--- config.mk ---
export PLATFORM = ihp-sg13g2
export DESIGN_NAME = signed_seq_multiplier
export DESIGN_NICKNAME = d
export VERILOG_FILES = /design/src/rtl/signed_seq_multiplier.sv
export SDC_FILE = /design/constraint.sdc
export NUM_CORES = 1
export LEC_CHECK = 0
export ABC_CLOCK_PERIOD_IN_PS = 2100
export BUFFER_PORTS_ARGS = -buffer_cell sg13g2_buf_4
export CORE_UTILIZATION = 55
export CTS_CLUSTER_DIAMETER = 30
export CTS_CLUSTER_SIZE = 6
export DETAILED_ROUTE_END_ITERATION = 10
export PLACE_DENSITY = 0.78
export SLEW_MARGIN = 20
export SYNTH_ARGS = -nofsm -noshare
export SYNTH_HDL_FRONTEND = slang
export SYNTH_SLANG_ARGS = --single-unit
--- constraint.sdc ---
create_clock -name clk -period 2.1 [get_ports clk]
set_input_delay 0.105 -clock clk [delete_from_list [all_inputs] [get_ports clk]]
set_output_delay 0.105 -clock clk [all_outputs]
set_load 0.01 [all_outputs]
--- src/rtl/signed_seq_multiplier.sv ---
// Sequential signed shift-add multiplier: operands are reduced to magnitudes,
// multiplied over WIDTH cycles, then the sign is re-applied to the product.
module signed_seq_multiplier #(
  parameter int WIDTH = 8
) (
  input  logic                 clk,
  input  logic                 rst,
  input  logic                 start_valid,
  output logic                 start_ready,
  input  logic [WIDTH-1:0]     a,
  input  logic [WIDTH-1:0]     b,
  output logic [2*WIDTH-1:0]   result,
  output logic                 result_valid,
  input  logic                 result_ready,
  output logic                 busy
);

  localparam int CW = (WIDTH > 1) ? $clog2(WIDTH) : 1;

  typedef enum logic [2:0] {
    S_IDLE,
    S_MAG,
    S_MUL,
    S_FIX,
    S_DONE
  } state_t;

  state_t               r_state;
  logic [WIDTH-1:0]     r_a;
  logic [WIDTH-1:0]     r_b;
  logic [WIDTH-1:0]     r_mag_a;
  logic [WIDTH-1:0]     r_mag_b;
  logic                 r_neg;
  logic [2*WIDTH-1:0]   r_acc;
  logic [CW-1:0]        r_count;
  logic [2*WIDTH-1:0]   r_result;
  logic                 r_result_valid;
  logic                 r_busy;
  logic                 r_start_ready;

  logic [WIDTH-1:0]     w_neg_a;
  logic [WIDTH-1:0]     w_neg_b;
  logic [WIDTH-1:0]     w_mag_a;
  logic [WIDTH-1:0]     w_mag_b;
  logic [2*WIDTH-1:0]   w_addend;
  logic [2*WIDTH-1:0]   w_acc_neg;

  // The most negative operand negates to itself, which is its correct unsigned magnitude.
  assign w_neg_a   = ~r_a + WIDTH'(1);
  assign w_neg_b   = ~r_b + WIDTH'(1);
  assign w_mag_a   = r_a[WIDTH-1] ? w_neg_a : r_a;
  assign w_mag_b   = r_b[WIDTH-1] ? w_neg_b : r_b;
  assign w_addend  = {{WIDTH{1'b0}}, r_mag_a} << r_count;
  assign w_acc_neg = ~r_acc + (2*WIDTH)'(1);

  always_ff @(posedge clk or posedge rst) begin
    if (rst) begin
      r_state        <= S_IDLE;
      r_a            <= '0;
      r_b            <= '0;
      r_mag_a        <= '0;
      r_mag_b        <= '0;
      r_neg          <= 1'b0;
      r_acc          <= '0;
      r_count        <= '0;
      r_result       <= '0;
      r_result_valid <= 1'b0;
      r_busy         <= 1'b0;
      r_start_ready  <= 1'b1;
    end else begin
      case (r_state)
        S_IDLE: begin
          if (start_valid) begin
            r_a           <= a;
            r_b           <= b;
            r_busy        <= 1'b1;
            r_start_ready <= 1'b0;
            r_state       <= S_MAG;
          end
        end
        S_MAG: begin
          r_mag_a <= w_mag_a;
          r_mag_b <= w_mag_b;
          r_neg   <= r_a[WIDTH-1] ^ r_b[WIDTH-1];
          r_acc   <= '0;
          r_count <= '0;
          r_state <= S_MUL;
        end
        S_MUL: begin
          if (r_mag_b[0]) begin
            r_acc <= r_acc + w_addend;
          end
          r_mag_b <= r_mag_b >> 1;
          r_count <= r_count + CW'(1);
          if (r_count == CW'(WIDTH - 1)) begin
            r_state <= S_FIX;
          end
        end
        S_FIX: begin
          // Two's-complement of zero is zero, so a zero product never turns negative.
          r_result       <= r_neg ? w_acc_neg : r_acc;
          r_result_valid <= 1'b1;
          r_state        <= S_DONE;
        end
        S_DONE: begin
          if (result_ready) begin
            r_result_valid <= 1'b0;
            r_busy         <= 1'b0;
            r_start_ready  <= 1'b1;
            r_state        <= S_IDLE;
          end
        end
        default: begin
          r_state <= S_IDLE;
        end
      endcase
    end
  end

  assign result       = r_result;
  assign result_valid = r_result_valid;
  assign busy         = r_busy;
  assign start_ready  = r_start_ready;

  a_busy_state: assert property (@(posedge clk) disable iff (rst) busy == (r_state != S_IDLE));
  a_ready_busy: assert property (@(posedge clk) disable iff (rst) start_ready == !busy);
  a_valid_done: assert property (@(posedge clk) disable iff (rst) result_valid |-> (r_state == S_DONE));

endmodule

* Word-level counts from Yosys, hierarchy flattened
Cells that the tools add are included.
Widths: inputs -> output; s select.
** Storage, ports and cells
- Register bits :: 74
- Input port bits :: 20
- Output and inout bits :: 19
- Word-level logic and storage cells :: 58
** Cells by class
- Add/sub/neg operators :: 5
- Equality and inequality tests :: 9
- Shifts and indexed selects :: 1
- Mux-type cells :: 18
- Bitwise gates (word level) :: 4
- Reductions and logical operators :: 9
** Operator list (count)
- $mux 16 :: 2
- $pmux 16 s2 :: 1
- $add 16x1->16 const B :: 1
- $add 16x16->16 :: 1
- $add 8x1->8 const B :: 2
- $mux 8 :: 2
- $not 16->16 :: 1
- $not 8->8 :: 2
- $pmux 8 s2 :: 1
- $shl 8x3->16 :: 1
- $pmux 3 s5 :: 1
- $mux 3 :: 3
- $ne 2x2->1 const B :: 4
- $eq 3x2->1 const B :: 2
- $eq 3x3->1 const B :: 2
- $pmux 1 s2 :: 3
- $pmux 3 s2 :: 1
- $reduce_and 2->1 :: 3
- $reduce_and 3->1 :: 2
- $reduce_bool 2->1 :: 3
- $mux 1 :: 4
- $add 3x1->3 const B :: 1
- $eq 3x1->1 const B :: 1
- $logic_not 3->1 :: 1
- $xor 1x1->1 :: 1

* Depth between registers and ports, before layout
Gate-level depths: netlist of the first run.
- Word-level depth :: 4
- Gate-level depth with buffers :: 15
- Mapped depth without buffers :: 11

* Worst setup path before layout of the first run
No wires, ideal clock.
- Kind :: reg2reg
- Start point :: reg r_count[1]
- End point :: reg r_acc[15]
- Setup time :: 0.122 ns
- Arrival time :: 2.084 ns
- Required time :: 1.978 ns
- Slack :: -0.105 ns
- Cell stages (with the launch flop) :: 14
- Buffers on the path :: 3
- Period minus slack after synthesis :: 2.205 ns
- Cell sequence :: dfrbpq_1 > buf_4 > buf_4 > mux2_1 > mux4_1 > or4_1 > a221oi_1 > nor2_2 > a221oi_1 > or2_1 > buf_8 > nand3_1 > a221oi_1 > mux2_1
** Between the ends
- Longest elaborated chain between the ends :: 4
** Ends and longest elaborated chain
- start: declaration :: line 35 : logic [CW-1:0] r_count;
- start signal: assignment :: line 94 : r_count <= r_count + CW'(1);
- $shl 8x3->16 :: line 53 : assign w_addend = {{WIDTH{1'b0}}, r_mag_a} << r_count;
- $add 16x16->16 :: line 91 : r_acc <= r_acc + w_addend;
- $mux 16 :: line 90 : if (r_mag_b[0]) begin
- $pmux 16 s2 :: line 71 : case (r_state)
- end signal: assignment :: line 91
- end: declaration :: line 34 : logic [2*WIDTH-1:0] r_acc;
Every way passes these cells. The select of a mux whose other input is x is not followed.
A chain may end at the register's enable or synchronous reset.

* Worst setup path after layout of the first run
Same ends and word-level chain as after synthesis.

==> metrics.cfg, run 1 <==
[place]
place.gp.congestion = 0.481
io_buffers = 38
place_ws_ps = -165
dp_hpwl_mm = 12.1

[power_and_ir_drop]
p_comb_frac = 0.428
p_clk_frac = 0.137
ir_drop_uv = 8560
power_switching_w = 0.00221
seqPwrFrac = 0.436
power_density_mw_per_mm2 = 666
p_int_w = 0.00474
p_leak_nw = 402
switching_share = 0.318

[setup_path]
crit_family = compound AO/OA/AOI/OAI gates
startpoint_type = register
r2r_slack_ps = -90
r2r_end = r_acc[15]
worstPathCellList = mux2_1 -> a22oi_1 -> a221oi_1 -> buf_1 -> or4_1 -> a221oi_1 -> buf_2 -> nor3_1 -> o21ai_1 -> a21o_1 -> nand3_1 -> a221oi_1 -> mux2_1
cp_max_fo = 5
cp.required_ps = 2310
cp_slowest_stage_delay_ps = 230
critPathBufInv = 2
critical_path_class = reg -> reg
cp-end-kind = register
startpoint = r_count[1]
crit-reg2reg-launch = r_count[1]
worst-path-stages = 13
cpMostUsedCell = a221oi_1
reg2reg_depth = 13
endpoint = r_acc[15]
cpMaxStageDelayCell = dfrbpq_2
cp.arrival_ps = 2400

[clock_tree]
root_buffer = buf_4
insertion_delay_ps = 330
cts_sinks = 74
cts_tree = built
clkTransAtPathRegs_ps = 30
clock_path_buffers = 2
htreeDepth = 4
numCtsBuffers = 17

[logic_synthesis]
synth_top_area_share = 0.410
syn_nets = 595
avgSynthCellArea_sq_um = 15.4
yosysSeqAreaShare = 0.410
yosysTopAreaCell = dfrbpq_1
yosysMostFrequentCell = o21ai_1
synth_cell_types = 32
ys_top_cells_by_area = dfrbpq_1, o21ai_1, nand2_1
synthFlopType = dfrbpq_1
synth_warnings = 1
ys_ff_latch = 74
synth_common_cells = o21ai_1, nand2_1, dfrbpq_1, buf_1, nor2_1
netlist_area_sq_mm = 0.00885
syn_inst = 575

[timing]
drv_fanout = 1
period_share = 1.04
finalMaxSlewViolations = 0
setup_viol = 4
max_freq_mhz = 458
tightest_slew_ps = 393
setup_tns_ps = -117
finClkSkew_ps = 2.90
slew_headroom = 0.843
timing.final.ws_setup_ps = -85.4
hold_viol_final = 0
rsz0062_at_grt = true
period_needed_ps = 2190

[drt]
drtPass1Iterations = 4
num_vias = 4351
drt_iter0_markers = 297
viasPerCell = 6.16
totalWireLength_mm = 15.6
drc = 0
wl_metal2_mm = 8.29
metal4WireLength_um = 988
ant_nets = 0
wl_per_cell_um = 22.0
dr_wl_metal3_mm = 6.25

[layout]
layout-drive-gt1-share = 0.113
fill_cells = 772
multi_input_area_sq_mm = 0.00460
syn2layout_area_growth_pct = 18.0
diodes = 0
finalNetCount = 722
seq_area_sq_mm = 0.00363

[global_route]
track_usage = 0.0841
overflow = 0
grt_pass1_wl_mm = 26.2
antenna_found_initial = 0
grt_pass1_vias = 4391
grt_max_degree = 17

[floorplanning]
fp.dieW_um = 162
core_sq_mm = 0.0157
taps = 0
start_util = 0.562
num_io_pins = 39
die_h_um = 162
rows = 33
die_area_sq_mm = 0.0262

[status]
failed_checks = fanout limit, setup timing
status = finished, violations left

[hold_path]
min_path_type = in -> async

[job]
max_cap_viol_count = 0

[routing by layer]
layer   GRT usage  share of wire
Metal2      0.226           0.53
Metal3      0.121           0.40
Metal4    0.00243          0.064
Metal5          0         0.0017
[through the flow]
stage	total power [W]	area (sq um)	util	hold slack, ps	cells
after global routing	0.00743	10400	0.663	95.9	706
after CTS	0.00692	10400	0.658	102	700
after global placement	0.00576	9560	0.607	274	651
final	0.00695	10400	0.663	115	706
after floorplan	0.00515	8890	-	236	575
after detailed placement	0.00589	9560	0.607	278	651
[logic make-up after synthesis]
kind of cell	share of synthesized area
buf+inv	0.0728
simple gates	0.210
mux	0.0853
compound gates	0.155
flops	0.410
xor+xnor	0.0673
[power groups by stage]
stage                     logic [W]  registers, W  clock network [W]
after floorplan             0.00224       0.00292                  0
after global placement      0.00274       0.00302                  0
after detailed placement    0.00284       0.00304                  0
after CTS                   0.00292       0.00303           0.000975
after global routing        0.00330       0.00309            0.00104
final                       0.00297       0.00303           0.000951
[final cells by class]
cell class / instances / share of cell area
Multi-Input combinational cell: 426 / 0.440
Sequential cell: 74 / 0.348
Timing Repair Buffer: 161 / 0.159
Clock buffer: 17 / 0.0375
Inverter: 22 / 0.0115
Clock inverter: 6 / 0.00313
[how the worst min path moves through the flow]
stage | slack [ps] | to | depth (start not counted) | start
final | 120 | r_b[2] | 2 | rst
after global routing | 100 | r_b[2] | 2 | rst
after global placement | 270 | result[3] | 2 | result[3]
after detailed placement | 280 | result[7] | 2 | result[7]
after floorplan | 240 | r_a[4] | 1 | a[4]
after CTS | 100 | r_b[1] | 2 | rst
[cell usage in the layout (no fill, tap or decap), drive strengths merged]
cell type and count:
a22oi 16, nor3 18, a221oi 13, or2 5, nor2b 20, xor2 12
nand2b 9, xnor2 29, dfrbpq 74, buf 160, nand2 75, or3 6
mux4 6, dlygate4sd3 18, nor4 2, or4 6, mux2 29, nand3b 9
nand4 1, nor2 32, inv 28, and3 4, a21o 8, and2 19
o21ai 76, nand3 7, a21oi 24
[registers in the layout, indices dropped and copies added (netlist names)]
| register | flops |
|---|---|
| r_mag_b | 8 |
| r_a | 8 |
| result | 16 |
| r_count | 3 |
| r_neg | 1 |
| busy | 1 |
| r_acc | 16 |
| r_b | 8 |
| start_ready | 1 |
| result_valid | 1 |
| r_mag_a | 8 |
| r_state | 3 |
[what timing repair did]
item / CTS / global route
setup endpoints to repair: 6 / 9
gates resized for setup: 7 / 10
hold buffers: 18 / 0
hold endpoints to repair: 18 / 0
setup buffers: 8 / 6
pin swaps: 10 / 9
Note: power is estimated with default switching activity, not from simulation.
==> inputs of run 2 (changes only) <==
- ABC_CLOCK_PERIOD_IN_PS: 2100 -> 2029
- CORE_ASPECT_RATIO: default -> 1.25
- CORE_UTILIZATION: 55 -> 56
- PLACE_DENSITY: 0.78 -> 0.76
- clock period: 2.1 -> 2.03 ns (I/O delays scaled with it)
==> metrics.cfg, run 2 (synthesized netlist as in run 1, its figures left out) <==
[status]
status = finished, violations left  ; unchanged
failed_checks = fanout limit, setup timing  ; unchanged

[global_route]
overflow = 0  ; unchanged
antenna_found_initial = 0  ; unchanged
grt_pass1_wl_mm = 27.1  ; was 26.2 mm
grt_max_degree = 17  ; unchanged
track_usage = 0.0904  ; was 0.0841
grt_pass1_vias = 4376  ; was 4391

[timing]
tightest_slew_ps = 300  ; was 393 ps
drv_fanout = 1  ; unchanged
finalMaxSlewViolations = 0  ; unchanged
timing.final.ws_setup_ps = -233  ; was -85.4 ps
finClkSkew_ps = 5.54  ; was 2.90 ps
period_needed_ps = 2260  ; was 2190 ps
setup_viol = 8  ; was 4
slew_headroom = 0.880  ; was 0.843
period_share = 1.11  ; was 1.04
hold_viol_final = 0  ; unchanged
max_freq_mhz = 442  ; was 458 MHz
rsz0062_at_grt = true  ; unchanged

[drt]
viasPerCell = 6.13  ; was 6.16
drt_iter0_markers = 346  ; was 297
num_vias = 4564  ; was 4351
drtPass1Iterations = 5  ; was 4
ant_nets = 0  ; unchanged
totalWireLength_mm = 16.9  ; was 15.6 mm
wl_per_cell_um = 22.7  ; was 22.0 um
drc = 0  ; unchanged

[floorplanning]
rows = 36  ; was 33
die_h_um = 176  ; was 162 um
fp.dieW_um = 147  ; was 162 um
start_util = 0.581  ; was 0.562
core_sq_mm = 0.0152  ; was 0.0157 sq mm
taps = 0  ; unchanged
num_io_pins = 39  ; unchanged
die_area_sq_mm = 0.0259  ; was 0.0262 sq mm

[clock_tree]
htreeDepth = 4  ; unchanged
cts_sinks = 74  ; unchanged
root_buffer = buf_4  ; unchanged
clock_path_buffers = 2  ; unchanged
clkTransAtPathRegs_ps = 30  ; about the same
numCtsBuffers = 17  ; unchanged
insertion_delay_ps = 340  ; was 330 ps
cts_tree = built  ; unchanged

[setup_path]
startpoint_type = register  ; unchanged
startpoint = r_count[1]  ; unchanged
r2r_slack_ps = -230  ; was -90 ps
cp.required_ps = 2250  ; was 2310 ps
cp-end-kind = register  ; unchanged
cp_max_fo = 6  ; was 5
crit-reg2reg-launch = r_count[1]  ; unchanged
cp.arrival_ps = 2480  ; was 2400 ps
critical_path_class = reg -> reg  ; unchanged

[layout]
finalNetCount = 760  ; was 722
layout_common_cells = buf_1, o21ai_1, nand2_1  ; unchanged
diodes = 0  ; unchanged
final_area_sq_mm = 0.0108  ; was 0.0104 sq mm
layout-drive-gt1-share = 0.133  ; was 0.113
syn2layout_area_growth_pct = 22.5  ; was 18.0%
mostFrequentLayoutCell = buf_1  ; unchanged

[hold_path]
min_path_type = in -> async  ; unchanged

[job]
max_cap_viol_count = 0  ; unchanged

[place]
place.gp.congestion = 0.485  ; was 0.481
dp_hpwl_mm = 12.6  ; was 12.1 mm
io_buffers = 38  ; unchanged
dpl_cell_area_sq_mm = 0.00971  ; was 0.00956 sq mm
place_ws_ps = -202  ; was -165 ps

[power_and_ir_drop]
ir_drop_uv = 9840  ; was 8560 uV
p_total_w = 0.00750  ; was 0.00695 W
power_density_mw_per_mm2 = 692  ; was 666 mW/mm^2
p_leak_nw = 352  ; was 402 nW

==> run 2: changes by cell type in the layout (fill, tap and decap cells not counted), sizes merged <==
cell / before / now
buf: 160 / 198
==> run 2: layer usage <==
metal | vias up | track usage | routed length [um]
Metal1 | 2367 | - | -
Metal2 | 2000 | 0.256 | 9470
Metal3 | 197 | 0.115 | 6040
Metal4 | 0 | 0.00883 | 1360
Metal5 | - | 0 | 0
==> run 2: final timing paths <==
path | end | depth (start not counted)
max | r_acc[15] | 13
min | r_mag_b[1] | 2
max reg2reg | r_acc[15] | 13
min reg2reg | result[8] | 2
max in group asynchronous | r_acc[3] | 4
min in group clk | result[8] | 2
==> run 2: power by group <==
part	switching, W	total (W)	internal (W)
combinational	0.00168	0.00337	0.00170
sequential	0.000344	0.00313	0.00278
clock	0.000399	0.00100	0.000603
==> run 2: repair_timing <==
action,in CTS,in global routing
gates resized for setup,12,19
endpoints found under the hold margin,19,0
endpoints found under the setup margin,8,11
setup buffers,22,12
pin swaps,17,29
hold buffers,18,0
==> run 2: worst max-delay path, cell delays in order, from the launching register on <==
cell and delay [ps]:
dfrbpq_2 230, mux2_1 190, mux2_1 140, a22oi_1 150
o21ai_1 120, buf_1 100, a221oi_1 230, o21ai_1 100
buf_2 110, a221oi_1 150, or2_1 120, nand3_1 110
a221oi_1 200, mux2_1 200
==> run 2: final cells by class <==
type                       instances  area, sq um
timing repair buffer             199         2020
inverter                          22          120
sequential                        74         3630
multi-input combinational        426         4650
fill                             694         4380
clock inverter                     6         32.7
clock buffer                      17          392
==> run 2: stage by stage <==
| stage | hold slack, ps | utilization | TNS (ps) | instances |
|---|---|---|---|---|
| after global placement | 272 | 0.638 | -369 | 671 |
| after global routing | 33.1 | 0.712 | -2460 | 744 |
| after detailed placement | 278 | 0.638 | -867 | 671 |
| final | 46.4 | 0.712 | -999 | 744 |
| after floorplan | 233 | - | -149 | 575 |
| after CTS | 28.6 | 0.700 | -287 | 734 |
